### src/rtl/and32_bist.sv
// and32_bist: on-chip self-test engine for a 32-bit bitwise AND unit.
// Presents operand pairs (two fixed vectors, then LFSR-derived ones), holds
// each pair for a settle interval, samples the unit's result one cycle later
// and compares it against a locally computed a & b.
module and32_bist #(
    parameter int          NUM_VECTORS   = 256,
    parameter int          SETTLE_CYCLES = 1,
    parameter logic [31:0] SEED          = 32'hACE1_2345
) (
    input  logic        clk,
    input  logic        rst_n,
    input  logic        start,
    output logic [31:0] dut_a,
    output logic [31:0] dut_b,
    input  logic [31:0] dut_out,
    output logic        busy,
    output logic        done,
    output logic        pass,
    output logic [15:0] err_count,
    output logic [15:0] first_fail_idx
);

    localparam logic [1:0] ST_IDLE  = 2'd0;
    localparam logic [1:0] ST_DRIVE = 2'd1;
    localparam logic [1:0] ST_CHECK = 2'd2;
    localparam logic [1:0] ST_DONE  = 2'd3;

    localparam logic [31:0] LFSR_TAPS   = 32'h8020_0003;
    // An all-zero Galois LFSR never leaves zero, so a zero seed is remapped.
    localparam logic [31:0] SEED_EFF    = (SEED == 32'd0) ? 32'd1 : SEED;
    localparam logic [31:0] SWAP_MASK   = 32'h5A5A_5A5A;
    localparam logic [15:0] LAST_IDX    = 16'(NUM_VECTORS - 1);
    localparam logic [7:0]  SETTLE_LAST = 8'(SETTLE_CYCLES - 1);

    // Fixed directed vectors at the start of every run.
    localparam logic [31:0] VEC0_A = 32'd47;
    localparam logic [31:0] VEC0_B = 32'd25;
    localparam logic [31:0] VEC1_A = 32'h4222_0225;
    localparam logic [31:0] VEC1_B = 32'h4002_028A;

    logic [1:0]  state_reg;
    logic [15:0] idx_reg;
    logic [7:0]  settle_reg;
    logic [31:0] lfsr_reg;
    logic [31:0] a_reg;
    logic [31:0] b_reg;
    logic [15:0] err_reg;
    logic [15:0] ffi_reg;

    logic [31:0] lfsr_step;
    logic [31:0] lfsr_next;
    logic [31:0] next_a;
    logic [31:0] next_b;
    logic [15:0] idx_inc;
    logic        mismatch;

    // Next-vector generation and result comparison against the held operands.
    always_comb begin
        lfsr_step = {1'b0, lfsr_reg[31:1]} ^ (lfsr_reg[0] ? LFSR_TAPS : 32'd0);
        // The LFSR only moves once its state has been consumed by index >= 2,
        // so index 2 sees the seed itself.
        lfsr_next = (idx_reg >= 16'd2) ? lfsr_step : lfsr_reg;
        idx_inc   = idx_reg + 16'd1;
        if (idx_inc == 16'd1) begin
            next_a = VEC1_A;
            next_b = VEC1_B;
        end else begin
            next_a = lfsr_next;
            next_b = {lfsr_next[15:0], lfsr_next[31:16]} ^ SWAP_MASK;
        end
        mismatch = (dut_out != (a_reg & b_reg));
    end

    // Control sequencer: start, settle counting, check and result accumulation.
    always_ff @(posedge clk) begin
        if (!rst_n) begin
            state_reg  <= ST_IDLE;
            idx_reg    <= 16'd0;
            settle_reg <= 8'd0;
            lfsr_reg   <= SEED_EFF;
            a_reg      <= 32'd0;
            b_reg      <= 32'd0;
            err_reg    <= 16'd0;
            ffi_reg    <= 16'hFFFF;
        end else begin
            case (state_reg)
                ST_IDLE, ST_DONE: begin
                    if (start) begin
                        state_reg  <= ST_DRIVE;
                        idx_reg    <= 16'd0;
                        settle_reg <= 8'd0;
                        lfsr_reg   <= SEED_EFF;
                        a_reg      <= VEC0_A;
                        b_reg      <= VEC0_B;
                        err_reg    <= 16'd0;
                        ffi_reg    <= 16'hFFFF;
                    end
                end
                ST_DRIVE: begin
                    if (settle_reg == SETTLE_LAST) begin
                        settle_reg <= 8'd0;
                        state_reg  <= ST_CHECK;
                    end else begin
                        settle_reg <= settle_reg + 8'd1;
                    end
                end
                ST_CHECK: begin
                    if (mismatch) begin
                        if (err_reg != 16'hFFFF) begin
                            err_reg <= err_reg + 16'd1;
                        end
                        if (ffi_reg == 16'hFFFF) begin
                            ffi_reg <= idx_reg;
                        end
                    end
                    if (idx_reg == LAST_IDX) begin
                        state_reg <= ST_DONE;
                    end else begin
                        idx_reg   <= idx_inc;
                        lfsr_reg  <= lfsr_next;
                        a_reg     <= next_a;
                        b_reg     <= next_b;
                        state_reg <= ST_DRIVE;
                    end
                end
                default: state_reg <= ST_IDLE;
            endcase
        end
    end

    assign dut_a          = a_reg;
    assign dut_b          = b_reg;
    assign busy           = (state_reg == ST_DRIVE) || (state_reg == ST_CHECK);
    assign done           = (state_reg == ST_DONE);
    assign pass           = (state_reg == ST_DONE) && (err_reg == 16'd0);
    assign err_count      = err_reg;
    assign first_fail_idx = ffi_reg;

endmodule

### config.mk
export PLATFORM = asap7
export DESIGN_NAME = and32_bist
export DESIGN_NICKNAME = d
export VERILOG_FILES = /design/src/rtl/and32_bist.sv
export SDC_FILE = /design/constraint.sdc
export NUM_CORES = 1
export LEC_CHECK = 0
export ABC_CLOCK_PERIOD_IN_PS = 400
export BUFFER_PORTS_ARGS = -buffer_cell BUFx4_ASAP7_75t_R
export CAP_MARGIN = 20
export CORE_AREA = 1.2 1.2 18 18.2
export CORNER = TC
export CTS_BUF_LIST = BUFx16f_ASAP7_75t_R
export DETAILED_ROUTE_END_ITERATION = 7
export DIE_AREA = 0 0 19.2 19.4
export MAX_ROUTING_LAYER = M5
export SYNTH_ARGS = -nofsm -noshare
export SYNTH_HDL_FRONTEND = slang
export SYNTH_SLANG_ARGS = --single-unit
### constraint.sdc
# times in ps, capacitances in fF
create_clock -name clk -period 400 [get_ports clk]
set_input_delay 40 -clock clk [delete_from_list [all_inputs] [get_ports clk]]
set_output_delay 40 -clock clk [all_outputs]
set_load 2 [all_outputs]
### asap7_excerpts/config.mk
# Excerpt of asap7/config.mk
# A value set with ?= is a default, which the design's own settings replace.
export DONT_USE_CELLS          = *x1p*_ASAP7* *xp*_ASAP7*
export DONT_USE_CELLS          += SDF* ICG*
export PLACE_DENSITY ?= 0.60
export MIN_ROUTING_LAYER       ?= M2
export MIN_CLK_ROUTING_LAYER   ?= M4
export MAX_ROUTING_LAYER       ?= M7
### asap7_excerpts/tech.lef
# Excerpt of asap7/lef/asap7_tech_1x_201209.lef
LAYER M2
  TYPE ROUTING ;
  DIRECTION HORIZONTAL ;
  WIDTH 0.018 ;
  PITCH 0.045 0.036 ;
END M2
LAYER M3
  TYPE ROUTING ;
  DIRECTION VERTICAL ;
  PITCH 0.036 ;
  WIDTH 0.018 ;
END M3
LAYER M4
  TYPE ROUTING ;
  DIRECTION HORIZONTAL ;
  PITCH 0.048 ;
  WIDTH 0.024 ;
END M4
LAYER M5
  TYPE ROUTING ;
  DIRECTION VERTICAL ;
  PITCH 0.048 ;
  WIDTH 0.024 ;
END M5
LAYER M6
  TYPE ROUTING ;
  DIRECTION HORIZONTAL ;
  PITCH 0.064 ;
  WIDTH 0.032 ;
END M6
LAYER M7
  TYPE ROUTING ;
  DIRECTION VERTICAL ;
  PITCH 0.064 ;
  WIDTH 0.032 ;
  TYPE ROUTING ;
  DIRECTION VERTICAL ;
END M7
# Excerpt of asap7/lef/asap7sc7p5t_28_R_1x_220121a.lef
SITE asap7sc7p5t
  CLASS CORE ;
  SIZE 0.054 BY 0.270 ;
END asap7sc7p5t
### asap7_excerpts/setRC.tcl
# Excerpt of asap7/setRC.tcl
# kohm/um and fF/um, for estimates until the routed wires are extracted.
set_layer_rc -layer M2 -resistance 4.62311E-02 -capacitance 1.84542E-01
set_layer_rc -layer M3 -resistance 3.63251E-02 -capacitance 1.53955E-01
set_layer_rc -layer M4 -resistance 2.03083E-02 -capacitance 1.89434E-01
set_layer_rc -layer M5 -resistance 1.93005E-02 -capacitance 1.71593E-01
set_layer_rc -layer M6 -resistance 1.18619E-02 -capacitance 1.76146E-01
set_layer_rc -layer M7 -resistance 1.25311E-02 -capacitance 1.47030E-01
set_wire_rc -signal -resistance 3.23151E-02 -capacitance 1.73323E-01
set_wire_rc -clock -resistance 5.13971E-02 -capacitance 1.44549E-01
### asap7_excerpts/cells.lib
/* Parts of the Liberty data used for synthesis and timing (excerpt, values as in the source).
   Cells: for some kinds of gate, the type with the most instances after synthesis of the first run.
   Some cells of the worst setup path after layout of the first run are included. Delay tables are
   given for some arcs of that path, cut to the rows and columns near its slews and loads. All files
   have the units and conditions of the first. Everything else is left out. */
/* asap7/lib/NLDM/asap7sc7p5t_AO_RVT_TT_nldm_211120.lib.gz */
library (asap7sc7p5t_AO_RVT_TT_nldm_211120) {
  delay_model : table_lookup;
  capacitive_load_unit (1,ff);
  leakage_power_unit : "1pW";
  time_unit : "1ps";
  voltage_unit : "1V";
  input_threshold_pct_fall : 50;
  input_threshold_pct_rise : 50;
  nom_temperature : 25;
  nom_voltage : 0.7;
  output_threshold_pct_fall : 50;
  output_threshold_pct_rise : 50;
  slew_lower_threshold_pct_fall : 10;
  slew_lower_threshold_pct_rise : 10;
  slew_upper_threshold_pct_fall : 90;
  slew_upper_threshold_pct_rise : 90;
  operating_conditions (PVT_0P7V_25C) {
    process : 1;
    temperature : 25;
    voltage : 0.7;
  }
  cell (AO21x1_ASAP7_75t_R) {
    area : 0.08748;
    leakage_power () {
      value : 121.333;
    }
    pin (Y) {
      direction : output;
      function : "(A1 * A2) + (B)";
      max_capacitance : 46.08;
    }
    pin (A1) {
      direction : input;
      capacitance : 0.556025;
    }
    pin (A2) {
      direction : input;
      capacitance : 0.57002;
    }
    pin (B) {
      direction : input;
      capacitance : 0.570737;
    }
  }
}
/* asap7/lib/NLDM/asap7sc7p5t_INVBUF_RVT_TT_nldm_220122.lib.gz */
library (asap7sc7p5t_INVBUF_RVT_TT_nldm_211120) {
  cell (BUFx2_ASAP7_75t_R) {
    area : 0.0729;
    leakage_power () {
      value : 136.426;
    }
    pin (Y) {
      direction : output;
      function : "A";
      max_capacitance : 92.16;
    }
    pin (A) {
      direction : input;
      capacitance : 0.534279;
    }
  }
  cell (INVx1_ASAP7_75t_R) {
    area : 0.04374;
    leakage_power () {
      value : 51.1588;
    }
    pin (Y) {
      direction : output;
      function : "!A";
      max_capacitance : 46.08;
    }
    pin (A) {
      direction : input;
      capacitance : 0.619928;
    }
  }
}
/* asap7/lib/NLDM/asap7sc7p5t_SEQ_RVT_TT_nldm_220123.lib */
library (asap7sc7p5t_SEQ_RVT_TT_nldm_220123) {
  lu_table_template (delay_template_7x7) {
    variable_1 : input_net_transition;
    variable_2 : total_output_net_capacitance;
  }
  cell (DFFHQNx1_ASAP7_75t_R) {
    area : 0.2916;
    leakage_power () {
      value : 229.737;
    }
    pin (QN) {
      direction : output;
      function : "IQN";
      max_capacitance : 46.08;
      timing () {
        related_pin : "CLK";
        timing_sense : non_unate;
        timing_type : rising_edge;
        cell_fall (delay_template_7x7) {
          index_1 ("10, 20");
          index_2 ("2.88, 5.76");
          values ( \
            "60.6831, 73.1098", \
            "63.9543, 76.3841" \
          );
        }
      }
    }
    pin (CLK) {
      direction : input;
      capacitance : 0.474736;
    }
    pin (D) {
      direction : input;
      capacitance : 0.558822;
    }
    ff (IQN,IQNN) {
      clocked_on : "CLK";
      next_state : "!D";
    }
  }
}
/* asap7/lib/NLDM/asap7sc7p5t_SIMPLE_RVT_TT_nldm_211120.lib.gz */
library (asap7sc7p5t_SIMPLE_RVT_TT_nldm_211120) {
  lu_table_template (delay_template_7x7_x1) {
    variable_1 : input_net_transition;
    variable_2 : total_output_net_capacitance;
  }
  cell (AND2x2_ASAP7_75t_R) {
    area : 0.08748;
    pin (Y) {
      direction : output;
      function : "(A * B)";
      max_capacitance : 92.16;
      timing () {
        related_pin : "B";
        timing_sense : positive_unate;
        timing_type : combinational;
        cell_fall (delay_template_7x7_x1) {
          index_1 ("40, 80");
          index_2 ("2.88, 5.76, 11.52");
          values ( \
            "34.0313, 39.3245, 49.0644", \
            "43.3393, 48.9381, 58.8166" \
          );
        }
      }
    }
    pin (A) {
      direction : input;
      capacitance : 0.483326;
    }
    pin (B) {
      direction : input;
      capacitance : 0.526322;
    }
  }
  cell (AND3x1_ASAP7_75t_R) {
    area : 0.08748;
    leakage_power () {
      value : 100.76;
    }
    pin (Y) {
      direction : output;
      function : "(A * B * C)";
      max_capacitance : 46.08;
    }
    pin (A) {
      direction : input;
      capacitance : 0.589755;
    }
    pin (B) {
      direction : input;
      capacitance : 0.553015;
    }
    pin (C) {
      direction : input;
      capacitance : 0.55229;
    }
  }
  cell (NOR3x1_ASAP7_75t_R) {
    area : 0.16038;
    pin (Y) {
      direction : output;
      function : "(!A * !B * !C)";
      max_capacitance : 46.08;
      timing () {
        related_pin : "C";
        timing_sense : negative_unate;
        timing_type : combinational;
        cell_fall (delay_template_7x7_x1) {
          index_1 ("10, 20, 40, 80");
          index_2 ("5.76, 11.52");
          values ( \
            "30.6595, 49.614", \
            "34.028, 52.8064", \
            "41.219, 59.9413", \
            "54.9793, 74.7082" \
          );
        }
      }
    }
    pin (A) {
      direction : input;
      capacitance : 1.31584;
    }
    pin (B) {
      direction : input;
      capacitance : 1.27821;
    }
    pin (C) {
      direction : input;
      capacitance : 1.2352;
    }
  }
  cell (OR4x1_ASAP7_75t_R) {
    area : 0.10206;
    pin (Y) {
      direction : output;
      function : "(A) + (B) + (C) + (D)";
      max_capacitance : 46.08;
      timing () {
        related_pin : "C";
        timing_sense : positive_unate;
        timing_type : combinational;
        cell_fall (delay_template_7x7_x1) {
          index_1 ("10, 20, 40");
          index_2 ("1.44, 2.88, 5.76");
          values ( \
            "41.0928, 47.6996, 58.7343", \
            "43.1296, 49.7185, 60.7637", \
            "46.9748, 53.553, 64.5761" \
          );
        }
      }
    }
    pin (A) {
      direction : input;
      capacitance : 0.596175;
    }
    pin (B) {
      direction : input;
      capacitance : 0.551855;
    }
    pin (C) {
      direction : input;
      capacitance : 0.547777;
    }
    pin (D) {
      direction : input;
      capacitance : 0.567232;
    }
  }
}
Cells and area after synthesis of the first run, for the excerpt's cell types:

Cells by type
* DFFHQNx1: number 144, area of all instances 41.990 um^2
* INVx1: number 114, area of all instances 4.986 um^2
* BUFx2: number 63, area of all instances 4.593 um^2
* AND3x1: number 62, area of all instances 5.424 um^2
* AO21x1: number 62, area of all instances 5.424 um^2
* AND2x2: number 46, area of all instances 4.024 um^2
* OR4x1: number 15, area of all instances 1.531 um^2
* NOR3x1: number 4, area of all instances 0.642 um^2
* other types (27): number 376, area of all instances 42.195 um^2
* total: number 886, area of all instances 110.808 um^2

Worst setup path after layout of the first run, arc by arc:

Extracted parasitics: loads include the wires, and delays are computed at the effective capacitance, not at the whole load.

* kind: register to register
* clock arrival at the launching flip-flop: 60.4 ps

Arc by arc
* DFFHQNx1: arc CLK->QN, transitions rise->fall, wire delay to the input 0.0 ps, slew at the input 13.0 ps, load capacitance 4.35 fF, cell delay 67.8 ps
* OR3x1: arc A->Y, transitions fall->fall, wire delay to the input 0.6 ps, slew at the input 46.5 ps, load capacitance 3.23 fF, cell delay 47.3 ps
* OR4x1: arc C->Y, transitions fall->fall, wire delay to the input 0.1 ps, slew at the input 29.8 ps, load capacitance 3.77 fF, cell delay 54.8 ps
* OR3x1: arc B->Y, transitions fall->fall, wire delay to the input 0.4 ps, slew at the input 36.1 ps, load capacitance 4.43 fF, cell delay 49.4 ps
* NOR2x1: arc A->Y, transitions fall->rise, wire delay to the input 0.8 ps, slew at the input 38.9 ps, load capacitance 2.51 fF, cell delay 25.3 ps
* NOR3x1: arc C->Y, transitions rise->fall, wire delay to the input 0.1 ps, slew at the input 29.9 ps, load capacitance 8.87 fF, cell delay 47.2 ps
* AND2x2: arc B->Y, transitions fall->fall, wire delay to the input 1.2 ps, slew at the input 74.9 ps, load capacitance 3.09 fF, cell delay 42.5 ps
* AO32x1: arc B2->Y, transitions fall->fall, wire delay to the input 0.3 ps, slew at the input 17.7 ps, load capacitance 0.62 fF, cell delay 32.0 ps

* arrival time: 430.1 ps
* required time: 451.6 ps
* slack: 21.5 ps

==> results of run 1 <==
==> cell usage in the layout, fill, tap and decap left out <==
cell      netlist  routed
NAND2x2         1       1
INVx2           0       2
AO211x2         1       1
AND2x2         46      46
AOI221x1        1       1
XNOR2x2         9       9
NOR3x1          4       4
AOI21x1         8       8
INVx5           0       4
INVx3           0       3
AND2x4          1       1
AND5x1         13      13
AO21x1         62      62
AO22x1          1       1
AO32x1         31      31
NOR2x1         38      38
OA211x2        19      19
BUFx6f          5       6
DFFHQNx1      144     144
XOR2x2          6       6
AND3x1         62      62
NAND3x2         1       1
NAND2x1        24      24
OA21x2         24      24
AOI211x1        3       3
MAJx2           2       2
NAND3x1         2       2
OR5x1           5       5
OAI22x1        33      33
OA22x2          2       2
INVx1         114     116
OAI21x1        42      42
BUFx16f         0      21
AO221x1         6       6
OR3x1          44      44
OR2x2          12      12
OR4x1          15      15
BUFx4           0     133
AND4x1         42      42
BUFx3           0      33
==> layer usage <==
| metal | part of all wire | GRT usage | routed length, um |
|---|---|---|---|
| M6 | 0 | - | 0 |
| M7 | 0 | - | 0 |
| M4 | 0.082 | 0.0217 | 236 |
| M2 | 0.43 | 0.230 | 1220 |
| M5 | 0.032 | 0.0239 | 91 |
| M3 | 0.46 | 0.172 | 1320 |
==> cells in the mapped netlist (all sizes together) <==
cell and n:
BUF 68, OR5 5, AO211 1, MAJ 2
OR4 15, OA22 2, DFFHQN 144, OAI21 42
OA21 24, AOI211 3, AOI21 8, XOR2 6
AOI221 1, NOR3 4, OR3 44, NAND2 25
OR2 12, AND4 42, XNOR2 9, OAI22 33
AND5 13, INV 114, NOR2 38, AO221 6
AO21 62, AND2 47, NAND3 3, AO32 31
OA211 19, AO22 1, AND3 62
==> per-stage QoR <==
step	instances	setup slack, ps
final	1146	21.5
after global placement	1114	33.7
after global routing	1146	8.76
after floorplan	886	32.3
after CTS	1146	23.8
after detailed placement	1114	32.3
==> critical path, delay by kind of cell (launching register included) <==
family / cells / cell delay (ps)
and+or+nand+nor: 6 / 266
AOI/OAI and AO/OA: 1 / 32
DFF: 1 / 68
==> cells by family (layout without fill, tap and decap cells) <==
kind of cell / Yosys count / after routing
flip-flops: 144 / 144
AO/OA/AOI/OAI: 233 / 233
AND/OR/NAND/NOR: 310 / 310
XOR/XNOR: 15 / 15
buffers and inverters: 182 / 318
adder cells (fa/ha/maj): 2 / 2
==> power groups by stage <==
stage                     Combinational (mW)  Sequential [mW]  Clock, mW
after global placement                 0.315            0.528          0
after CTS                              0.316            0.517      0.574
after floorplan                        0.228            0.522          0
final                                  0.313            0.517      0.572
after global routing                   0.330            0.519      0.587
after detailed placement               0.315            0.528          0
==> final timing paths <==
check                             startpoint            to  slack, ps  cells after the start
worst max-delay path            err_count[0]  err_count[1]         21                      7
worst min-delay path                   rst_n  err_count[0]         27                      2
worst max register to register  err_count[0]  err_count[1]         21                      7
worst min register to register  lfsr_reg[24]  lfsr_reg[24]         55                      1
==> area by class of cell <==
type,count,area (um2)
Sequential cell,144,42.0
Clock inverter,11,0.831
Inverter,114,4.99
Fill cell,1408,146
Clock buffer,21,6.74
Multi-Input combinational cell,560,58.5
Tap cell,124,3.62
Timing Repair Buffer,172,17.3
==> reports/summary.txt, run 1 <==
PortBufs = 133
Worst-path cell chain = OR3x1 -> OR4x1 -> OR3x1 -> NOR2x1 -> NOR3x1 -> AND2x2 -> AO32x1
Crit path kind = reg2reg
Fin crit share = 0.946
Share of cells above drive strength 1 = 0.319
Power, Total = 1.40 mW
Fin Setup TNS = 0 ps
Xor and xnor area share after synthesis = 0.0217
Die X = 19.2 um
Clk pwr share = 0.408
Max VDD drop = 4630 uV
First-pass GRT wire length = 4340 um
Logic gate share of total power = 0.223
Max_slew headroom = 0.646
Initial Util = 0.395
CP Max Fanout = 12
Largest family of logic cells by synthesized area = simple AND/OR/NAND/NOR gates
H-tree levels = 4
Initial DRC Count = 191
DRT Pass-1 Iters = 4
Syn Nets = 921
Simple-gate share of the synthesized area = 0.264
DPL Wire Length = 2200 um
Pins Over Slew Limit = 0
Adder-cell share of the synthesized area = 0.00237
Final nets = 1044
ANT cells = 0
CP max stage delay = 68 ps
Final count of hold timing violations = 0
Clock Skew = 8.18 ps
Top cell type's share of synthesized area = 0.379
Vias = 8769
Number of buffers created by CTS = 17
Post-CTS setup buffers = 0
Worst Setup Start Kind = flop
Unique masters post-synth = 35
Area fraction in compound gates after synthesis = 0.240
Vias per inst = 7.65
Final min period = 379 ps
Avg WL per Cell = 2.50 um
Sw frac = 0.283
Synthesized area per cell = 0.125 um2
Cts-stage hold buffer count = 0
GR Overflow Total = 0
Yosys reg bits = 144
Synth Cell Area = 111 um2
Core area = 280 um2
Worst hold slack = 27.5 ps
CTS tree = built
Status = completed
Hold Path Class = in2reg
Skew-Pair Late Insertion Delay = 62 ps
RSZ-0062 raised after global routing = no
Reg clk slew, reported paths = 13 ps
Row cnt = 62
Worst slew pin tran = 113 ps
# setup viols final = 0
Clock Tree Buf Depth = 2
Max reg flops = 32
Final Core Density = 0.478
Final Cell Area = 134 um2
Post-synthesis instance total = 886
Max_cap viols = 0
Fmax = 2640 MHz
Die Y = 19.4 um
Root Buffer = BUFx16f
Vias in the first global route = 7766
Layout area overhead = 20.9%
ANT nets after route = 0
CP most frequent cell = OR3x1
Clk sink count = 144
Die area = 372 um2
Cell taking the most area after synthesis = DFFHQNx1
Critical Path RT = 452 ps
Final Wtd Congestion = 0.629
Post-route DRC violation count = 0
PD cells = 10500 nW/um2
Switching power = 397 uW
Leakage power = 138 nW
Post-DP Area = 126 um2
Top Ports = 134
Sequential area share after synthesis = 0.379
CP max-delay cell = DFFHQNx1
Final wirelength = 2860 um
Largest net degree at the start of global routing = 35
Power Internal = 1.01 mW
Post-CTS resize count = 0
All-Layer GR Usage = 0.119
Worst path arrival time = 430 ps
Yosys warns = 1
CP endpoint kind = flop
Synth area leaders = DFFHQNx1 38%, AND3x1 4.9%, AO21x1 4.9%
Flop pwr share = 0.369
Note: power is estimated with default switching activity, not from simulation.
==> run 2, diff against run 1 <==
--- a/config.mk
+++ b/config.mk
@@ -8,11 +8,11 @@
 export ABC_CLOCK_PERIOD_IN_PS = 400
 export BUFFER_PORTS_ARGS = -buffer_cell BUFx4_ASAP7_75t_R
 export CAP_MARGIN = 20
-export CORE_AREA = 1.2 1.2 18 18.2
+export CORE_AREA = 1.2 1.2 20.6 16
 export CORNER = TC
 export CTS_BUF_LIST = BUFx16f_ASAP7_75t_R
 export DETAILED_ROUTE_END_ITERATION = 7
-export DIE_AREA = 0 0 19.2 19.4
+export DIE_AREA = 0 0 21.8 17.2
 export MAX_ROUTING_LAYER = M5
 export SYNTH_ARGS = -nofsm -noshare
 export SYNTH_HDL_FRONTEND = slang
==> run 2 against run 1 <==
  * Global-route usage up 0.36 points
  * Register-to-register slack better by 5 ps
  * Clock power down 3%
  * Cell count down 1.2%
  * Sequential share of layout area down 0.099 points
  * Core utilization down 0.13 points
  * Final area up 0.32%
  * Sequential power about the same
  * Critical path depth unchanged
  * Clock skew down 0.36 ps
==> reports/summary.txt, run 2 (synthesized netlist as in run 1, its figures left out) <==
Status = completed (unchanged)
Top Metal Used = M5 (unchanged)
Vias per inst = 7.77 (was 7.65)
Max_slew headroom = 0.640 (was 0.646)
Fmax = 2680 MHz (was 2640 MHz)
GR Overflow Total = 0 (unchanged)
Layout area overhead = 21.3% (was 20.9%)
# setup viols final = 0 (unchanged)
Vias = 8795 (was 8769)
CP Max Fanout = 12 (unchanged)
Fillers = 1446 (was 1408)
Register area = 42.0 um2 (unchanged)
Pins Over Slew Limit = 0 (unchanged)
Max reg flops = 32 (unchanged)
Max VDD drop = 3460 uV (was 4630 uV)
Die Y = 17.2 um (was 19.4 um)
All-Layer GR Usage = 0.123 (was 0.119)
Largest net degree at the start of global routing = 55 (was 35)
Critical Path RT = 453 ps (was 452 ps)
Worst Setup Start Kind = flop (unchanged)
Final count of hold timing violations = 0 (unchanged)
Core area = 282 um2 (was 280 um2)
PD cells = 10300 nW/um2 (was 10500 nW/um2)
M4 routed WL = 248 um (was 236 um)
H-tree levels = 4 (unchanged)
CP most frequent cell = OR3x1 (unchanged)
Leakage power = 138 nW (about the same)
Die X = 21.8 um (was 19.2 um)
CP top delay family = simple AND/OR/NAND/NOR gates (unchanged)
Avg WL per Cell = 2.63 um (was 2.50 um)
Share of cells above drive strength 1 = 0.322 (was 0.319)
Final nets = 1046 (was 1044)
Final wirelength = 2980 um (was 2860 um)
DP Worst Slack = 34.9 ps (was 32.3 ps)
Hold Path Class = in2reg (unchanged)
Initial Util = 0.393 (was 0.395)
Initial DRC Count = 202 (was 191)
Skew-Pair Late Insertion Delay = 63 ps (was 62 ps)
ANT nets after route = 0 (unchanged)
Die area = 375 um2 (was 372 um2)
DPL Wire Length = 2280 um (was 2200 um)
Max_cap viols = 0 (unchanged)
CP max stage delay = 67 ps (was 68 ps)
Clock Tree Buf Depth = 2 (unchanged)
Final Wtd Congestion = 0.646 (was 0.629)
Worst-path cell chain = OR3x1 -> OR4x1 -> OR3x1 -> NOR2x1 -> NOR3x1 -> AND2x2 -> AO32x1 (unchanged)
Vias in the first global route = 7705 (was 7766)
WP buf/inv = 0 (unchanged)
RSZ-0062 raised after global routing = no (unchanged)
Fin worst setup slack = 26.9 ps (was 21.5 ps)
Number of buffers created by CTS = 17 (unchanged)
Wl on M2 = 1400 um (was 1220 um)
Crit path kind = reg2reg (unchanged)
DR WL M3 = 1240 um (was 1320 um)
CP endpoint kind = flop (unchanged)
ANT cells = 0 (unchanged)
Fin Setup TNS = 0 ps (unchanged)
Final min period = 373 ps (was 379 ps)
CTS tree = built (unchanged)
Multi-input logic area = 58.5 um2 (unchanged)
Worst slew pin tran = 115 ps (was 113 ps)
Post-CTS setup buffers = 0 (unchanged)
Reg clk slew, reported paths = 13 ps (about the same)
Clk sink count = 144 (unchanged)
Worst path arrival time = 426 ps (was 430 ps)
Post-route DRC violation count = 0 (unchanged)
Top Ports = 134 (unchanged)
PortBufs = 133 (unchanged)
DRT Pass-1 Iters = 4 (unchanged)
Cts-stage hold buffer count = 0 (unchanged)
Final Core Density = 0.477 (was 0.478)
Root Buffer = BUFx16f (unchanged)
CP max-delay cell = DFFHQNx1 (unchanged)
Most common cell after layout, fill and taps aside = DFFHQNx1 (unchanged)
Post-CTS resize count = 0 (unchanged)
Row cnt = 54 (was 62)
First-pass GRT wire length = 4460 um (was 4340 um)
Most frequent cells in the layout = 144 x DFFHQNx1, 133 x BUFx4, 114 x INVx1, 62 x AND3x1, 62 x AO21x1 (was 144 x DFFHQNx1, 133 x BUFx4, 116 x INVx1, 62 x AND3x1, 62 x AO21x1)
Fin crit share = 0.933 (was 0.946)
Clock Skew = 7.82 ps (was 8.18 ps)
run 2: changes by cell type in the layout (fill, tap and decap cells not counted):
| cell | previous run | this run |
|---|---|---|
| INVx1 | 116 | 114 |
| BUFx6f | 6 | 10 |
| CKINVDCx5p33 | 0 | 4 |
| BUFx3 | 33 | 31 |
| INVx8 | 0 | 2 |
| BUFx16f | 21 | 18 |
| INVx3 | 3 | 1 |
| INVx6 | 0 | 3 |
| INVx5 | 4 | 1 |
| INVx2 | 2 | 3 |
run 2: worst paths after layout:
| check | start | to | slack (ps) | depth (start not counted) |
|---|---|---|---|---|
| worst min-delay path | start | state_reg[0] | 36 | 3 |
| worst min register to register | lfsr_reg[18] | lfsr_reg[18] | 55 | 1 |
| worst max register to register | err_count[0] | err_count[5] | 27 | 7 |
| worst max-delay path | err_count[0] | err_count[5] | 27 | 7 |
run 2: routing by layer:
layer  GRT usage  up-vias
M1             -     3387
M2         0.254     4783
M3         0.159      527
M4        0.0306       98
M5        0.0197        0
M6             -        0
M7             -        -
run 2: metrics by stage:
stage / std cells / area (um2) / hold WS, ps / power [mW]
6_report: 1132 / 134 / 35.7 / 1.39
3_5_place_dp: 1100 / 126 / 54.9 / 0.848
4_1_cts: 1132 / 134 / 33.1 / 1.39
3_3_place_gp: 1100 / 126 / 54.4 / 0.850
2_1_floorplan: 886 / 111 / 52.6 / 0.750
5_1_grt: 1132 / 134 / 33.5 / 1.42
run 2: cell type report:
cell class,instances,share of cell area
multi-input combinational,560,0.435
tap,108,0.0234
inverter,114,0.0371
timing repair buffer,174,0.132
clock buffer,18,0.0429
clock inverter,14,0.0169
sequential,144,0.312
run 2: worst reg2reg max path: stages, from the launching register on:
cell	delay (ps)
DFFHQNx1	67
OR3x1	47
OR4x1	55
OR3x1	49
NOR2x1	26
NOR3x1	47
AND2x2	42
AO32x1	33
run 2: where the power goes:
part	total [mW]	switching (mW)	internal (mW)	leakage, nW
clock	0.554	0.225	0.328	11.0
sequential	0.516	0.0292	0.487	31.6
combinational	0.319	0.168	0.151	95.3
total	1.39	0.422	0.966	138
==> run 3, diff against run 2 <==
--- a/config.mk
+++ b/config.mk
@@ -14,6 +14,7 @@
 export DETAILED_ROUTE_END_ITERATION = 7
 export DIE_AREA = 0 0 21.8 17.2
 export MAX_ROUTING_LAYER = M5
+export RECOVER_POWER = 50
 export SYNTH_ARGS = -nofsm -noshare
 export SYNTH_HDL_FRONTEND = slang
 export SYNTH_SLANG_ARGS = --single-unit
==> run 3 against run 2 <==
  * First-iteration DRC count increased by 6.4%
  * Global-route usage stayed put
  * Flip-flop and latch count stayed put
  * Final area fell by 0.11%
  * Sequential power about the same
  * Core utilization down 0.052 points
  * Cell count unchanged
  * Count of clock-buffer cells in the layout stayed put
  * Clock skew up 0.38 ps
  * Clock power about the same
  * Highest routed layer unchanged
==> reports/summary.txt, run 3 (synthesized netlist as in run 1, its figures left out) <==
Fmax = 2660 MHz (was 2680 MHz)
Cells after DPL = 1100 (unchanged)
Critical Path RT = 452 ps (was 453 ps)
Worst Setup Start Kind = flop (unchanged)
Row cnt = 54 (unchanged)
Clock Skew = 8.20 ps (was 7.82 ps)
Die area = 375 um2 (unchanged)
R2R setup slack = 23 ps (was 27 ps)
Worst-path cell chain = AND4x1 -> AND3x1 -> NAND3x1 -> BUFx2 -> AND2x2 -> AO21x1 -> AO21x1 -> OA211x2 (was OR3x1 -> OR4x1 -> OR3x1 -> NOR2x1 -> NOR3x1 -> AND2x2 -> AO32x1)
Pins Over Slew Limit = 0 (unchanged)
R2R Path End = dut_a[1] (was err_count[5])
Fillers = 1449 (was 1446)
Sw frac = 0.304 (about the same)
Most common cell after layout, fill and taps aside = DFFHQNx1 (unchanged)
Clk pwr share = 0.399 (about the same)
Avg WL per Cell = 2.63 um (about the same)
Initial DRC Count = 215 (was 202)
ANT nets after route = 0 (unchanged)
Flop pwr share = 0.372 (about the same)
Final count of hold timing violations = 0 (unchanged)
Crit path kind = reg2reg (unchanged)
First-pass GRT wire length = 4460 um (unchanged)
Clock Tree Buf Depth = 2 (unchanged)
Top Ports = 134 (unchanged)
ANT cells = 0 (unchanged)
Final Wtd Congestion = 0.646 (unchanged)
Cts-stage hold buffer count = 0 (unchanged)
GR Overflow Total = 0 (unchanged)
CP endpoint kind = flop (unchanged)
Max_slew headroom = 0.640 (about the same)
Core area = 282 um2 (unchanged)
CP top delay family = simple AND/OR/NAND/NOR gates (unchanged)
H-tree levels = 4 (unchanged)
CTS tree = built (unchanged)
PortBufs = 133 (unchanged)
M4 routed WL = 240 um (was 248 um)
Worst slew pin tran = 115 ps (about the same)
Share of cells above drive strength 1 = 0.322 (unchanged)
Post-CTS resize count = 0 (unchanged)
Leakage power = 137 nW (was 138 nW)
Skew-Pair Late Insertion Delay = 64 ps (was 63 ps)
Max reg flops = 32 (unchanged)
Root Buffer = BUFx16f (unchanged)
Reg2reg path depth = 8 (was 7)
Fin crit share = 0.941 (was 0.933)
Vias = 8786 (was 8795)
Worst path arrival time = 429 ps (was 426 ps)
Vias in the first global route = 7705 (unchanged)
Final Cell Area = 134 um2 (about the same)
DRT Pass-1 Iters = 4 (unchanged)
Status = completed (unchanged)
Clk sink count = 144 (unchanged)
Post-DP Area = 126 um2 (unchanged)
Final nets = 1046 (unchanged)
CP most frequent cell = AO21x1 (was OR3x1)
RSZ-0062 raised after global routing = no (unchanged)
Stages on worst setup path = 8 (was 7)
Logic gate share of total power = 0.229 (was 0.230)
DR WL M3 = 1250 um (was 1240 um)
Power Internal = 965 uW (was 966 uW)
Fin Setup TNS = 0 ps (unchanged)
Number of buffers created by CTS = 17 (unchanged)
CP Max Fanout = 19 (was 12)
Critical path launch point = idx_reg[10] (was err_count[0])
WP buf/inv = 1 (was 0)
Wl on M2 = 1410 um (was 1400 um)
Die Y = 17.2 um (unchanged)
Max VDD drop = 3460 uV (about the same)
Reg-to-Reg Start = idx_reg[10] (was err_count[0])
All-Layer GR Usage = 0.123 (unchanged)
Switching power = 422 uW (about the same)
Final wirelength = 2980 um (about the same)
PD cells = 10300 nW/um2 (about the same)
CP max stage delay = 76 ps (was 67 ps)
Layout area overhead = 21.2% (was 21.3%)
Die X = 21.8 um (unchanged)
CP max-delay cell = DFFHQNx1 (unchanged)
Hold Path Class = in2reg (unchanged)
Final Non-Filler Cells = 1132 (unchanged)
Vias per inst = 7.76 (was 7.77)
Largest net degree at the start of global routing = 55 (unchanged)
DPL Wire Length = 2280 um (unchanged)
Most frequent cells in the layout = 144 x DFFHQNx1, 133 x BUFx4, 114 x INVx1, 62 x AND3x1, 62 x AO21x1 (unchanged)
Initial Util = 0.393 (unchanged)
Post-route DRC violation count = 0 (unchanged)
Reg clk slew, reported paths = 12 ps (was 13 ps)
# setup viols final = 0 (unchanged)
Post-CTS setup buffers = 0 (unchanged)
Max_cap viols = 0 (unchanged)
Final min period = 377 ps (was 373 ps)
Crit path capture = dut_a[1] (was err_count[5])
-- run 3: changes by cell type in the layout (fill, tap and decap cells not counted) --
cell / before / now
BUFx6f: 10 / 9
BUFx3: 31 / 26
BUFx2: 0 / 6
-- run 3: routing by layer --
metal	vias to the layer above	part of all wire	global-route usage
M7	-	0	-
M6	0	0	-
M5	0	0.026	0.0197
M4	99	0.081	0.0306
M3	545	0.42	0.159
M2	4755	0.47	0.254
M1	3387	-	-
-- run 3: through the flow --
step | utilization | hold WS, ps | total power [mW] | worst slack, ps
after detailed placement | 0.448 | 54.9 | 0.848 | 34.9
after global routing | 0.476 | 33.5 | 1.42 | 15.0
after CTS | 0.477 | 33.1 | 1.39 | 29.3
after global placement | 0.448 | 54.4 | 0.850 | 36.6
final | 0.476 | 35.3 | 1.39 | 23.5
after floorplan | - | 52.6 | 0.750 | 32.3
-- run 3: worst min-delay path by stage --
stage / end / cells past startpoint / startpoint / slack [ps]
finish: state_reg[0] / 3 / start / 35
global route: state_reg[0] / 3 / start / 33
CTS: state_reg[0] / 3 / start / 33
detailed placement: lfsr_reg[18] / 1 / lfsr_reg[18] / 55
global placement: lfsr_reg[18] / 1 / lfsr_reg[18] / 54
floorplan: lfsr_reg[15] / 1 / lfsr_reg[15] / 53
-- run 3: power groups by stage --
| stage | combinational, mW | clock [mW] | sequential (mW) |
|---|---|---|---|
| floorplan | 0.228 | 0 | 0.522 |
| global route | 0.335 | 0.570 | 0.518 |
| detailed placement | 0.320 | 0 | 0.528 |
| global placement | 0.321 | 0 | 0.528 |
| CTS | 0.321 | 0.556 | 0.516 |
| finish | 0.318 | 0.554 | 0.516 |
-- run 3: layout make-up --
type                    count  area, um2  share of cell area
clock buffers              18       5.77              0.0430
clock inverters            14       2.27              0.0169
inverters                 114       4.99              0.0371
multi-input cells         560       58.5               0.436
flip-flops and latches    144       42.0               0.313
well taps                 108       3.15              0.0235
repair buffers            174       17.6               0.131
-- run 3: worst register-to-register path, stage delays in order, from the launching register on --
cell,delay [ps]
DFFHQNx1,76
AND4x1,48
AND3x1,35
NAND3x1,25
BUFx2,53
AND2x2,36
AO21x1,26
AO21x1,28
OA211x2,38
